File: config.mk
export PLATFORM = asap7
export DESIGN_NAME = clk_div_pll
export DESIGN_NICKNAME = d
export VERILOG_FILES = /design/src/rtl/clk_div_pll.sv
export SDC_FILE = /design/constraint.sdc
export NUM_CORES = 1
export LEC_CHECK = 0
export BUFFER_PORTS_ARGS = -buffer_cell BUFx2_ASAP7_75t_R
export CAP_MARGIN = 20
export CORE_AREA = 1 1 8.3 8.5
export CORNER = WC
export CTS_CLUSTER_DIAMETER = 5
export DETAILED_ROUTE_END_ITERATION = 7
export DIE_AREA = 0 0 9.3 9.5
export PLACE_DENSITY_LB_ADDON = 0.3
export SYNTH_ARGS = -nofsm -noshare
export SYNTH_HDL_FRONTEND = slang
export SYNTH_SLANG_ARGS = --single-unit
File: constraint.sdc
# times in ps, capacitances in fF
create_clock -name i_ref_clk -period 390 [get_ports i_ref_clk]
set_clock_uncertainty 5 [all_clocks]
set_input_delay 58.5 -clock i_ref_clk [delete_from_list [all_inputs] [get_ports i_ref_clk]]
set_output_delay 58.5 -clock i_ref_clk [all_outputs]
set_load 3 [all_outputs]
File: src/rtl/clk_div_pll.sv
`default_nettype none
// ============================================================================
// Module   : clk_div_pll
// Brief    : Multi-channel integer clock divider with glitch-free enables,
//            common phase-align sync and a re-qualifying lock indicator.
//            Every output is a register clocked by the reference clock.
// Revision : 1.0 - initial release
// ============================================================================
module clk_div_pll #(
  parameter int NUM_CH      = 2,
  parameter int DIV_W       = 4,
  parameter int LOCK_CYCLES = 16
) (
  input  logic                    i_ref_clk,
  input  logic                    i_rst,
  input  logic [NUM_CH-1:0]       i_en,
  input  logic [NUM_CH*DIV_W-1:0] i_div,
  input  logic                    i_sync,
  output logic [NUM_CH-1:0]       o_clk,
  output logic [NUM_CH-1:0]       o_tick,
  output logic                    o_lock
);

  localparam int LC_W = $clog2(LOCK_CYCLES + 1);

  // Per-channel state
  logic [NUM_CH-1:0] run_q, run_d;
  logic [NUM_CH-1:0] clk_q, clk_d;
  logic [NUM_CH-1:0] tick_q, tick_d;
  logic [DIV_W-1:0]  cnt_q [NUM_CH];
  logic [DIV_W-1:0]  cnt_d [NUM_CH];
  logic [DIV_W-1:0]  div_q [NUM_CH];
  logic [DIV_W-1:0]  div_d [NUM_CH];

  // Sanitised divisor per channel and "latched a different divisor" flags
  logic [DIV_W-1:0]  div_san [NUM_CH];
  logic [NUM_CH-1:0] div_chg;

  // Lock qualification
  logic [LC_W-1:0]   lc_q, lc_d;
  logic              lock_q, lock_d;
  logic              restart;

  // Divide values 0 and 1 fold to 2: divide-by-1 cannot be produced glitch-free
  generate
    for (genvar g = 0; g < NUM_CH; g++) begin : g_san
      assign div_san[g] = (i_div[g*DIV_W +: DIV_W] < DIV_W'(2)) ? DIV_W'(2)
                                                                : i_div[g*DIV_W +: DIV_W];
    end
  endgenerate

  // Next-state for each channel; divisor and enable are only honoured at a period boundary
  always_comb begin
    for (int c = 0; c < NUM_CH; c++) begin
      run_d[c]   = run_q[c];
      cnt_d[c]   = cnt_q[c];
      div_d[c]   = div_q[c];
      clk_d[c]   = 1'b0;
      tick_d[c]  = 1'b0;
      div_chg[c] = 1'b0;
      if (i_sync) begin
        run_d[c]   = i_en[c];
        cnt_d[c]   = '0;
        div_d[c]   = div_san[c];
        clk_d[c]   = i_en[c];
        tick_d[c]  = i_en[c];
        div_chg[c] = (div_san[c] != div_q[c]);
      end else if (!run_q[c]) begin
        if (i_en[c]) begin
          run_d[c]   = 1'b1;
          cnt_d[c]   = '0;
          div_d[c]   = div_san[c];
          clk_d[c]   = 1'b1;
          tick_d[c]  = 1'b1;
          div_chg[c] = (div_san[c] != div_q[c]);
        end
      end else if (cnt_q[c] == (div_q[c] - DIV_W'(1))) begin
        cnt_d[c] = '0;
        if (i_en[c]) begin
          div_d[c]   = div_san[c];
          clk_d[c]   = 1'b1;
          tick_d[c]  = 1'b1;
          div_chg[c] = (div_san[c] != div_q[c]);
        end else begin
          run_d[c] = 1'b0;
        end
      end else begin
        cnt_d[c] = cnt_q[c] + DIV_W'(1);
        // High for the first floor(div/2) counts of the period
        clk_d[c] = (({1'b0, cnt_q[c]} + (DIV_W+1)'(1)) < ({1'b0, div_q[c]} >> 1));
      end
    end
  end

  // Lock counter restarts on sync or any real frequency change, otherwise saturates
  always_comb begin
    restart = i_sync | (|div_chg);
    lc_d    = lc_q;
    lock_d  = lock_q;
    if (restart) begin
      lc_d   = '0;
      lock_d = 1'b0;
    end else begin
      if (lc_q != LC_W'(LOCK_CYCLES)) begin
        lc_d = lc_q + LC_W'(1);
      end
      if (lc_q >= LC_W'(LOCK_CYCLES - 1)) begin
        lock_d = 1'b1;
      end
    end
  end

  // State registers with synchronous reset; reset abandons any partial period
  always_ff @(posedge i_ref_clk) begin
    if (i_rst) begin
      run_q  <= '0;
      clk_q  <= '0;
      tick_q <= '0;
      for (int c = 0; c < NUM_CH; c++) begin
        cnt_q[c] <= '0;
        div_q[c] <= '0;
      end
      lc_q   <= '0;
      lock_q <= 1'b0;
    end else begin
      run_q  <= run_d;
      clk_q  <= clk_d;
      tick_q <= tick_d;
      for (int c = 0; c < NUM_CH; c++) begin
        cnt_q[c] <= cnt_d[c];
        div_q[c] <= div_d[c];
      end
      lc_q   <= lc_d;
      lock_q <= lock_d;
    end
  end

  assign o_clk  = clk_q;
  assign o_tick = tick_q;
  assign o_lock = lock_q;

endmodule
`default_nettype wire

==> out/summary.txt, run 1 <==
Util after Layout = 60.6%
CP required = 442 ps
power consumption = 0.138 mW
Compound-Gate Fraction of Synth Area = 21.9%
most frequent cells in the layout = BUFx2, INVx1, DFFHQNx1, OR3x1, AO21x1
syn avg cell area = 0.122 sq um
area fraction in and, or, nand and nor cells after synthesis = 26.4%
layout cell share with drive strength beyond 1 = 40.8%
synthesized flop and latch total = 28
I/O pins = 18
global-route wire length before repair = 797 microns
Final Critical Period = 425 ps
Setup crit start kind = flip-flop
critical path arrival = 476 ps
final hold violations = 0
Synthesis Warnings = 1
die extent in x = 9.30 microns
Initial DRT Pass Iterations = 3
Hold Crit Class = in -> reg
Placer Congestion = 0.498
clock latency on the worst-skew pair = 76 ps
max_cap viols = 0
Remaining DRCs = 0
Nets = 282
top layer in use = M5
dpl hpwl = 356 microns
vias per cell = 6.28
M2 WL = 192 microns
largest family of logic cells by synthesized area = simple AND/OR/NAND/NOR gates
drt total wl = 454 microns
xor/xnor cell area share of the yosys netlist = 10.0%
CP Capture Type = flip-flop
critical path class = reg -> reg
largest net degree at the start of global routing = 15
Clock Pin Slew Worst Setup and Hold Paths = 70 ps
placed inst area = 31.1 sq um
CTS root buffer = BUFx2
Final Max Tran Viols = 0
CTS tree = built
Port-buffer cells = 17
violated checks = negative setup slack
vias in the first global route = 1870
Die Ht = 9.50 microns
Post-synth top flop = DFFHQNx1
Final Cycle Share = 109%
Mapped Cells = 228
fillers = 306
Core Footprint = 52.8 sq um
drt wl/cell = 1.41 microns
CTS max path bufs = 2
Yosys cell types = 33
Design Area, Final = 32.0 sq um
DRT antenna net count = 0
outcome = complete, but fails checks
CTS buffer count = 3
Finished Layout Cells = 321
Pleak = 396 nW
post-synthesis sequential area ratio = 29.2%
Slew HR = 67.8%
GR Overflow Total = 0
dpl ws = -32.0 ps
critical-path maximum fanout = 6
H-tree levels = 1
Syn Nets = 241
RSZ-0062 raised after global routing = true
M4 Wirelength = 31 microns
Starting DRT DRC Count = 56
starting density of the core = 52.9%
adder-cell share of the synthesized area = 0%
worst slew pin tran = 103 ps
Total GRT Usage = 6.76%
site row count = 27
total number of vias = 2017
setup violators final = 19
n_diodes = 0
Peak Freq = 2350 MHz
Area Overhead vs Synth = 14.6%
CTS sink cnt = 28
min setup slack post-route = -34.7 ps
Max VDD drop = 1.41 mV
mapped cell area = 27.9 sq um
PwrDens = 4300 mW/mm^2
Post-synth ARST share = 0%
M3 Routed Length = 220 microns
Die Area = 88.4 sq um
commonest non-fill, non-tap cell in the layout = BUFx2
Placed Cells = 312
==> registers in the layout, indices dropped and copies added, names as in the netlist <==
| signal | cells |
|---|---|
| run_q | 2 |
| div_q | 8 |
| cnt_q | 8 |
| lc_q | 5 |
| o_tick | 2 |
| o_clk | 2 |
| o_lock | 1 |
==> what timing repair did <==
action / in CTS / in global routing
gates resized for setup: 2 / 2
setup buffers: 2 / 3
gates cloned: 0 / 0
setup endpoints to repair: 17 / 20
endpoints found under the hold margin: 1 / 0
pin swaps: 15 / 6
hold buffers: 1 / 0
==> Yosys cell counts (2+ instances only) <==
cell type,number,share of area [%]
BUFx2,6,1.6
AND2x2,7,2.2
OAI21x1,3,1.3
XOR2x2,6,3.4
XNOR2x2,6,3.4
AND3x1,13,4.1
OR4x1,5,1.8
AO21x1,16,5.0
OR3x1,17,5.3
NOR2x1,11,3.4
BUFx6f,10,5.2
AOI21x1,6,2.5
OR5x1,2,0.84
OR2x2,6,1.9
NAND2x1,8,2.5
OA211x2,11,4.6
OA31x2,3,2.3
INVx1,32,5.0
BUFx3,2,0.63
OA21x2,8,2.9
AND4x1,8,2.9
DFFHQNx1,28,29
XNOR2x1,4,2.5
==> final timing paths <==
kind         slack, ps  cells past startpoint                     start                    to
max                -35                      6  div_q[0][2]$_SDFFE_PP0P_  lc_q[2]$_SDFFE_PP0P_
min                 16                      2                   i_en[1]   run_q[1]$_SDFF_PP0_
max reg2reg        -35                      6  div_q[0][2]$_SDFFE_PP0P_  lc_q[2]$_SDFFE_PP0P_
min reg2reg         98                      1      lc_q[0]$_SDFFE_PP0P_  lc_q[0]$_SDFFE_PP0P_
==> power by group <==
group	total [mW]	switching, mW	internal (mW)
Clock	0.0250	0.0188	0.00628
Combinational	0.0394	0.0175	0.0215
Sequential	0.0732	0.00329	0.0699
Total	0.138	0.0396	0.0976
==> critical path: stages, from the launching register on <==
cell and delay, ps:
DFFHQNx1 122, XNOR2x1 48, AND4x1 29, OA21x2 37, OA211x2 60, OAI21x1 45
AND4x1 57
==> layout make-up <==
cell class              count  area [sq um]  area share (%)
repair buffers             54          4.23            13.2
well taps                  54          1.57            4.92
clock buffers               3         0.219           0.684
flip-flops and latches     28          8.16            25.5
inverters                  32          1.40            4.38
multi-input cells         150          16.4            51.3
==> cells by family after synthesis <==
logic type	count (synthesis)
XOR/XNOR	17
AO/OA/AOI/OAI	53
buffers and inverters	50
flip-flops	28
AND/OR/NAND/NOR	80
==> per-layer routing <==
metal	vias to the layer above	track usage, %
M1	849	-
M2	1078	16.0
M3	83	13.5
M4	7	1.15
M5	0	1.96
M6	0	0
M7	-	0
==> stage by stage <==
stage          hold slack [ps]  setup TNS, ps
2_1_floorplan             44.8           -553
3_3_place_gp              84.3           -193
3_5_place_dp              85.4           -275
4_1_cts                   11.6           -401
5_1_grt                   13.2           -658
6_report                  15.7           -401
No activity file was read; power rests on OpenSTA's default activity.
==> inputs of run 2 (changes only) <==
CORE_AREA = 1 1 9.5 9.7   (was 1 1 8.3 8.5)
CTS_BUF_LIST = BUFx16f_ASAP7_75t_R   (was not set)
DIE_AREA = 0 0 10.5 10.7   (was 0 0 9.3 9.5)
RECOVER_POWER = 50   (was not set)
==> run 2 against run 1 <==
Against the previous run:
- total power increased by 30%
- core utilization decreased by 15 points
- highest routed layer unchanged
- count of clock-buffer cells in the layout unchanged
- global-route usage decreased by 1.3 points
- critical path depth unchanged
- wire length increased by 3.3%
- non-clock buffer count decreased by 4
- die area increased by 27%
- fmax increased by 2.8%
- the flow still finishes with violations (negative setup slack)
- worst hold slack improved by 12 ps
==> out/summary.txt, run 2 (synthesis results as in run 1) <==
WP buf/inv = 0 (unchanged)
PwrDens = 5500 mW/mm^2 (+28%)
Comb pwr share = 21.7% (-6.9 points)
Initial DRT Pass Iterations = 2 (-1)
slowest library cell on the worst path = DFFHQNx1
vias per cell = 6.15 (-2.1%)
site row count = 31 (+15%)
Final Cycle Share = 106% (-2.9 points)
RR Startpoint = div_q[0][2]$_SDFFE_PP0P_
Port-buffer cells = 17 (unchanged)
net switching power = 0.0442 mW (+12%)
Setup crit start kind = flip-flop
CTS buffer count = 3 (unchanged)
sw frac = 24.8% (-4.0 points)
Reg2Reg Setup Slack = -23 ps (+11 ps)
commonest non-fill, non-tap cell in the layout = BUFx2
power consumption = 0.179 mW (+30%)
worst slew pin tran = 91.3 ps (-11.9 ps)
Peak Freq = 2420 MHz (+2.8%)
Top Family by Delay on Critical Path = compound AO/OA/AOI/OAI gates
most frequent cells in the layout = BUFx2, INVx1, DFFHQNx1, OR3x1, AO21x1
critical path arrival = 440 ps (-37 ps)
Pleak = 398 nW (+0.51%)
GR Overflow Total = 0 (unchanged)
CTS sink cnt = 28 (unchanged)
die extent in x = 10.5 microns (+13%)
max_cap viols = 0 (unchanged)
CP required = 416 ps (-25 ps)
starting density of the core = 39.6% (-13 points)
CTS root buffer = BUFx16f
CP Capture Type = flip-flop
cell chain of the critical path = XOR2x1 -> AND3x1 -> OA21x2 -> OA211x2 -> OAI21x1 -> AND4x1
n_diodes = 0 (unchanged)
Slew HR = 71.5% (+3.7 points)
Total GRT Usage = 5.45% (-1.3 points)
top flop regs = cnt_q (8), div_q (8), lc_q (5)
Max VDD drop = 2.17 mV (+54%)
critical-path maximum fanout = 7 (+1)
final hold violations = 0 (unchanged)
CTS tree = built
worst r2r dst = lc_q[2]$_SDFFE_PP0P_
H-tree levels = 1 (unchanged)
vias in the first global route = 1836 (-1.8%)
global-route wire length before repair = 804 microns (+0.88%)
Core Footprint = 70.5 sq um (+34%)
postcts setup bufs = 0 (-2)
multi-input logic area = 16.3 sq um (-0.36%)
outcome = complete, but fails checks
setup violators final = 14 (-5)
Placer Congestion = 0.516 (+3.7%)
layout cell share with drive strength beyond 1 = 39.4% (-1.4 points)
Hold Crit Class = in -> reg
largest net degree at the start of global routing = 16 (+1)
placed inst area = 31.4 sq um (+0.98%)
Final Max Tran Viols = 0 (unchanged)
Die Ht = 10.7 microns (+13%)
R2R cell count = 6 (unchanged)
Starting DRT DRC Count = 25 (-55%)
critical path class = reg -> reg
HP Start = i_rst
min setup slack post-route = -23.3 ps (+11.4 ps)
Nets = 278 (-1.4%)
CP peak stage delay = 106 ps (-17 ps)
hold slack = 27.3 ps (+11.7 ps)
# hold bufs at CTS = 0 (-1)
fillers = 363 (+19%)
clock latency on the worst-skew pair = 52 ps (-24 ps)
Design Area, Final = 32.5 sq um (+1.6%)
Die Area = 112 sq um (+27%)
Util after Layout = 46.1% (-15 points)
worst hold stages = 2 (unchanged)
Seq pwr share = 41.4% (-12 points)
drt wl/cell = 1.44 microns (+1.7%)
Clock Pin Slew Worst Setup and Hold Paths = 17 ps (-53 ps)
I/O pins = 18 (unchanged)
RSZ-0062 raised after global routing = true
total number of vias = 2006 (-0.55%)
dpl hpwl = 369 microns (+3.6%)
DRT antenna net count = 0 (unchanged)
Clk network pwr share = 36.9% (+19 points)
Reg area = 8.16 sq um (unchanged)
Remaining DRCs = 0 (unchanged)
Final Critical Period = 413 ps (-11.4 ps)
CTS max path bufs = 2 (unchanged)
setup TNS = -193 ps (+208 ps)
Area Overhead vs Synth = 16.4%
drt total wl = 469 microns (+3.3%)
violated checks = negative setup slack
internal power = 0.134 mW (+37%)
Worst Hold Endpoint = div_q[0][0]$_SDFFE_PP0P_
-- run 2: power by group through the flow --
stage	combinational [mW]	clock [mW]	sequential [mW]
after global routing	0.0408	0.0686	0.0742
after floorplan	0.0324	0	0.0759
after global placement	0.0383	0	0.0758
after CTS	0.0388	0.0668	0.0740
after detailed placement	0.0384	0	0.0757
final	0.0388	0.0659	0.0740
-- run 2: worst max-delay path by stage --
stage,from,endpoint,slack [ps],cells past startpoint
finish,div_q[0][2]$_SDFFE_PP0P_,lc_q[2]$_SDFFE_PP0P_,-23,6
global route,div_q[0][2]$_SDFFE_PP0P_,lc_q[2]$_SDFFE_PP0P_,-38,6
CTS,div_q[0][2]$_SDFFE_PP0P_,lc_q[2]$_SDFFE_PP0P_,-24,6
detailed placement,div_q[0][2]$_SDFFE_PP0P_,lc_q[2]$_SDFFE_PP0P_,-28,6
global placement,div_q[0][2]$_SDFFE_PP0P_,lc_q[2]$_SDFFE_PP0P_,-24,6
floorplan,cnt_q[0][6]$_SDFFE_PP0P_,div_q[0][6]$_SDFFE_PP0P_,-60,7
-- run 2: cell type report --
type	count	area share (%)
clock buffers	3	2.96
clock inverters	1	0.179
inverters	32	4.31
multi-input cells	150	50.3
flip-flops and latches	28	25.1
well taps	62	5.56
repair buffers	50	11.6
-- run 2: routing by layer --
metal	vias to the layer above	routed length [microns]	GRT usage [%]
M5	0	11	1.64
M1	841	-	-
M3	67	213	10.3
M4	7	27	1.23
M7	-	0	0
M2	1091	217	13.3
M6	0	0	0
-- run 2: timing repair --
| action | in CTS | in global routing |
|---|---|---|
| resized for setup | 2 | 1 |
| setup endpoints to repair | 14 | 18 |
| pin swaps | 13 | 8 |
-- run 2: metrics by stage --
stage	instances	worst slack [ps]
CTS	326	-24.1
global route	326	-37.8
floorplan	228	-59.9
global placement	322	-23.5
finish	326	-23.3
detailed placement	322	-27.8
-- run 2: worst register-to-register path, stage delays in order, from the launching register on --
cell and delay, ps:
DFFHQNx1 106, XOR2x1 50, AND3x1 28, OA21x2 37
OA211x2 66, OAI21x1 46, AND4x1 56
==> inputs of run 3 (changes only) <==
==> constraint.sdc (replaced) <==
# times in ps, capacitances in fF
create_clock -name i_ref_clk -period 390 [get_ports i_ref_clk]
set_clock_uncertainty 5 [all_clocks]
set_input_delay 97.5 -clock i_ref_clk [delete_from_list [all_inputs] [get_ports i_ref_clk]]
set_output_delay 97.5 -clock i_ref_clk [all_outputs]
set_load 3 [all_outputs]
==> run 3 against run 2 <==
Against the previous run:
- the flow still finishes with violations (negative setup slack)
- largest cell class unchanged
- largest power group unchanged
- cell area up 2.2%
- wire length shrank 1.1%
- critical endpoint unchanged
- critical path depth is the same
==> out/summary.txt, run 3 (synthesis results as in run 1) <==
Worst Hold Endpoint = div_q[0][0]$_SDFFE_PP0P_
PwrDens = 5420 mW/mm^2 (-1.4%)
site row count = 31 (unchanged)
vias in the first global route = 1839 (+0.16%)
postcts setup bufs = 0 (unchanged)
worst slew pin tran = 92.8 ps (+1.49 ps)
H-tree levels = 1 (unchanged)
dpl hpwl = 382 microns (+3.4%)
placed inst area = 32.1 sq um (+2.4%)
Clk network pwr share = 36.8% (about the same)
Hold Crit Class = in -> reg
CP Capture Type = flip-flop
critical path class = reg -> reg
dpl ws = -27.6 ps (+0.170 ps)
Final Max Tran Viols = 0 (unchanged)
power consumption = 0.180 mW (+0.86%)
CTS root buffer = BUFx16f
starting density of the core = 39.6% (unchanged)
clock latency on the worst-skew pair = 52 ps (about the same)
Area Overhead vs Synth = 19.0%
Die Area = 112 sq um (unchanged)
largest net degree at the start of global routing = 16 (unchanged)
Setup crit start kind = flip-flop
max_cap viols = 0 (unchanged)
slowest library cell on the worst path = DFFHQNx1
Finished Layout Cells = 335 (+2.8%)
Reg2Reg Setup Slack = -23 ps (about the same)
cell chain of the critical path = XOR2x1 -> AND3x1 -> OA21x2 -> OA211x2 -> OAI21x1 -> AND4x1
hold slack = 67.0 ps (+39.7 ps)
fillers = 389 (+7.2%)
Placer Congestion = 0.523 (+1.2%)
critical-path maximum fanout = 7 (unchanged)
Max VDD drop = 1.88 mV (-14%)
Slew HR = 71.0% (-0.47 points)
Starting DRT DRC Count = 44 (+76%)
most frequent cells in the layout = BUFx2, INVx1, DFFHQNx1, OR3x1, AO21x1
vias per cell = 5.92 (-3.9%)
n_diodes = 0 (unchanged)
total number of vias = 1982 (-1.2%)
net switching power = 0.0447 mW (+1.1%)
WP buf/inv = 0 (unchanged)
I/O pins = 18 (unchanged)
RR Startpoint = div_q[0][2]$_SDFFE_PP0P_
CTS sink cnt = 28 (unchanged)
worst hold stages = 2 (unchanged)
Remaining DRCs = 0 (unchanged)
Pleak = 409 nW (+2.8%)
Port-buffer cells = 17 (unchanged)
CP peak stage delay = 106 ps (about the same)
CTS max path bufs = 2 (unchanged)
RSZ-0062 raised after global routing = true
global-route wire length before repair = 791 microns (-1.6%)
worst r2r dst = lc_q[2]$_SDFFE_PP0P_
Design Area, Final = 33.2 sq um (+2.2%)
die extent in x = 10.5 microns (unchanged)
outcome = complete, but fails checks
CP required = 417 ps (about the same)
commonest non-fill, non-tap cell in the layout = BUFx2
setup violators final = 14 (unchanged)
Total GRT Usage = 5.30% (-0.15 points)
Top Family by Delay on Critical Path = compound AO/OA/AOI/OAI gates
Seq pwr share = 41.1% (-0.3 points)
drt total wl = 464 microns (-1.1%)
drt wl/cell = 1.39 microns (-3.7%)
Nets = 287 (+3.2%)
setup TNS = -169 ps (+24.4 ps)
Util after Layout = 47.1% (+1.0 points)
HP Start = i_rst
CTS buffer count = 3 (unchanged)
min setup slack post-route = -23.0 ps (+0.338 ps)
Initial DRT Pass Iterations = 2 (unchanged)
R2R cell count = 6 (unchanged)
final hold violations = 0 (unchanged)
critical path arrival = 440 ps (about the same)
GR Overflow Total = 0 (unchanged)
violated checks = negative setup slack
Final Cycle Share = 106% (about the same)
layout cell share with drive strength beyond 1 = 41.4% (+2.0 points)
Final Critical Period = 413 ps (-0.338 ps)
Placed Cells = 331 (+2.8%)
CTS tree = built
Clock Pin Slew Worst Setup and Hold Paths = 18 ps (about the same)
Core Footprint = 70.5 sq um (unchanged)
Comb pwr share = 22.2% (+0.5 points)
Die Ht = 10.7 microns (unchanged)
Peak Freq = 2420 MHz (about the same)
internal power = 0.135 mW (+0.78%)
top flop regs = cnt_q (8), div_q (8), lc_q (5)
DRT antenna net count = 0 (unchanged)
sw frac = 24.8% (+0.054 points)
==> run 3: changes by cell type in the layout (fill, tap and decap cells not counted) <==
cell    before  now
BUFx6f       1    2
BUFx2       46   54
==> run 3: layer usage <==
metal / GRT usage, % / wire [microns] / vias to the layer above
M7: 0 / 0 / -
M6: 0 / 0 / 0
M5: 1.64 / 10 / 0
M4: 0.974 / 25 / 7
M3: 9.83 / 210 / 73
M2: 13.3 / 218 / 1044
M1: - / - / 858
==> run 3: cell type report <==
type	count	area, sq um	area share (%)
clock buffers	3	0.962	2.90
inverters	32	1.40	4.21
well taps	62	1.81	5.44
repair buffers	59	4.49	13.5
clock inverters	1	0.0583	0.176
multi-input cells	150	16.3	49.2
flip-flops and latches	28	8.16	24.6
==> run 3: power by group through the flow <==
stage / sequential [mW] / combinational (mW) / clock (mW)
floorplan: 0.0759 / 0.0324 / 0
global placement: 0.0758 / 0.0397 / 0
detailed placement: 0.0758 / 0.0399 / 0
CTS: 0.0740 / 0.0401 / 0.0667
global route: 0.0742 / 0.0421 / 0.0687
finish: 0.0740 / 0.0399 / 0.0662
==> run 3: worst max-delay path by stage <==
| stage | from | end | cells past startpoint |
|---|---|---|---|
| after floorplan | cnt_q[0][6]$_SDFFE_PP0P_ | div_q[0][6]$_SDFFE_PP0P_ | 7 |
| after global placement | i_div[7] | lc_q[0]$_SDFFE_PP0P_ | 7 |
| after detailed placement | div_q[0][2]$_SDFFE_PP0P_ | lc_q[2]$_SDFFE_PP0P_ | 6 |
| after CTS | div_q[0][2]$_SDFFE_PP0P_ | lc_q[2]$_SDFFE_PP0P_ | 6 |
| after global routing | div_q[0][2]$_SDFFE_PP0P_ | lc_q[2]$_SDFFE_PP0P_ | 6 |
| final | div_q[0][2]$_SDFFE_PP0P_ | lc_q[2]$_SDFFE_PP0P_ | 6 |
==> run 3: repair_timing <==
item / in CTS / in global routing
pin swaps: 12 / 4
endpoints found under the setup margin: 14 / 18
gates cloned: 0 / 0
resized for setup: 1 / 1
hold buffers: 0 / 0
==> run 3: worst reg2reg max path: stages, from the launching register on <==
cell and delay, ps:
DFFHQNx1 106, XOR2x1 50, AND3x1 28, OA21x2 37, OA211x2 65, OAI21x1 45, AND4x1 56
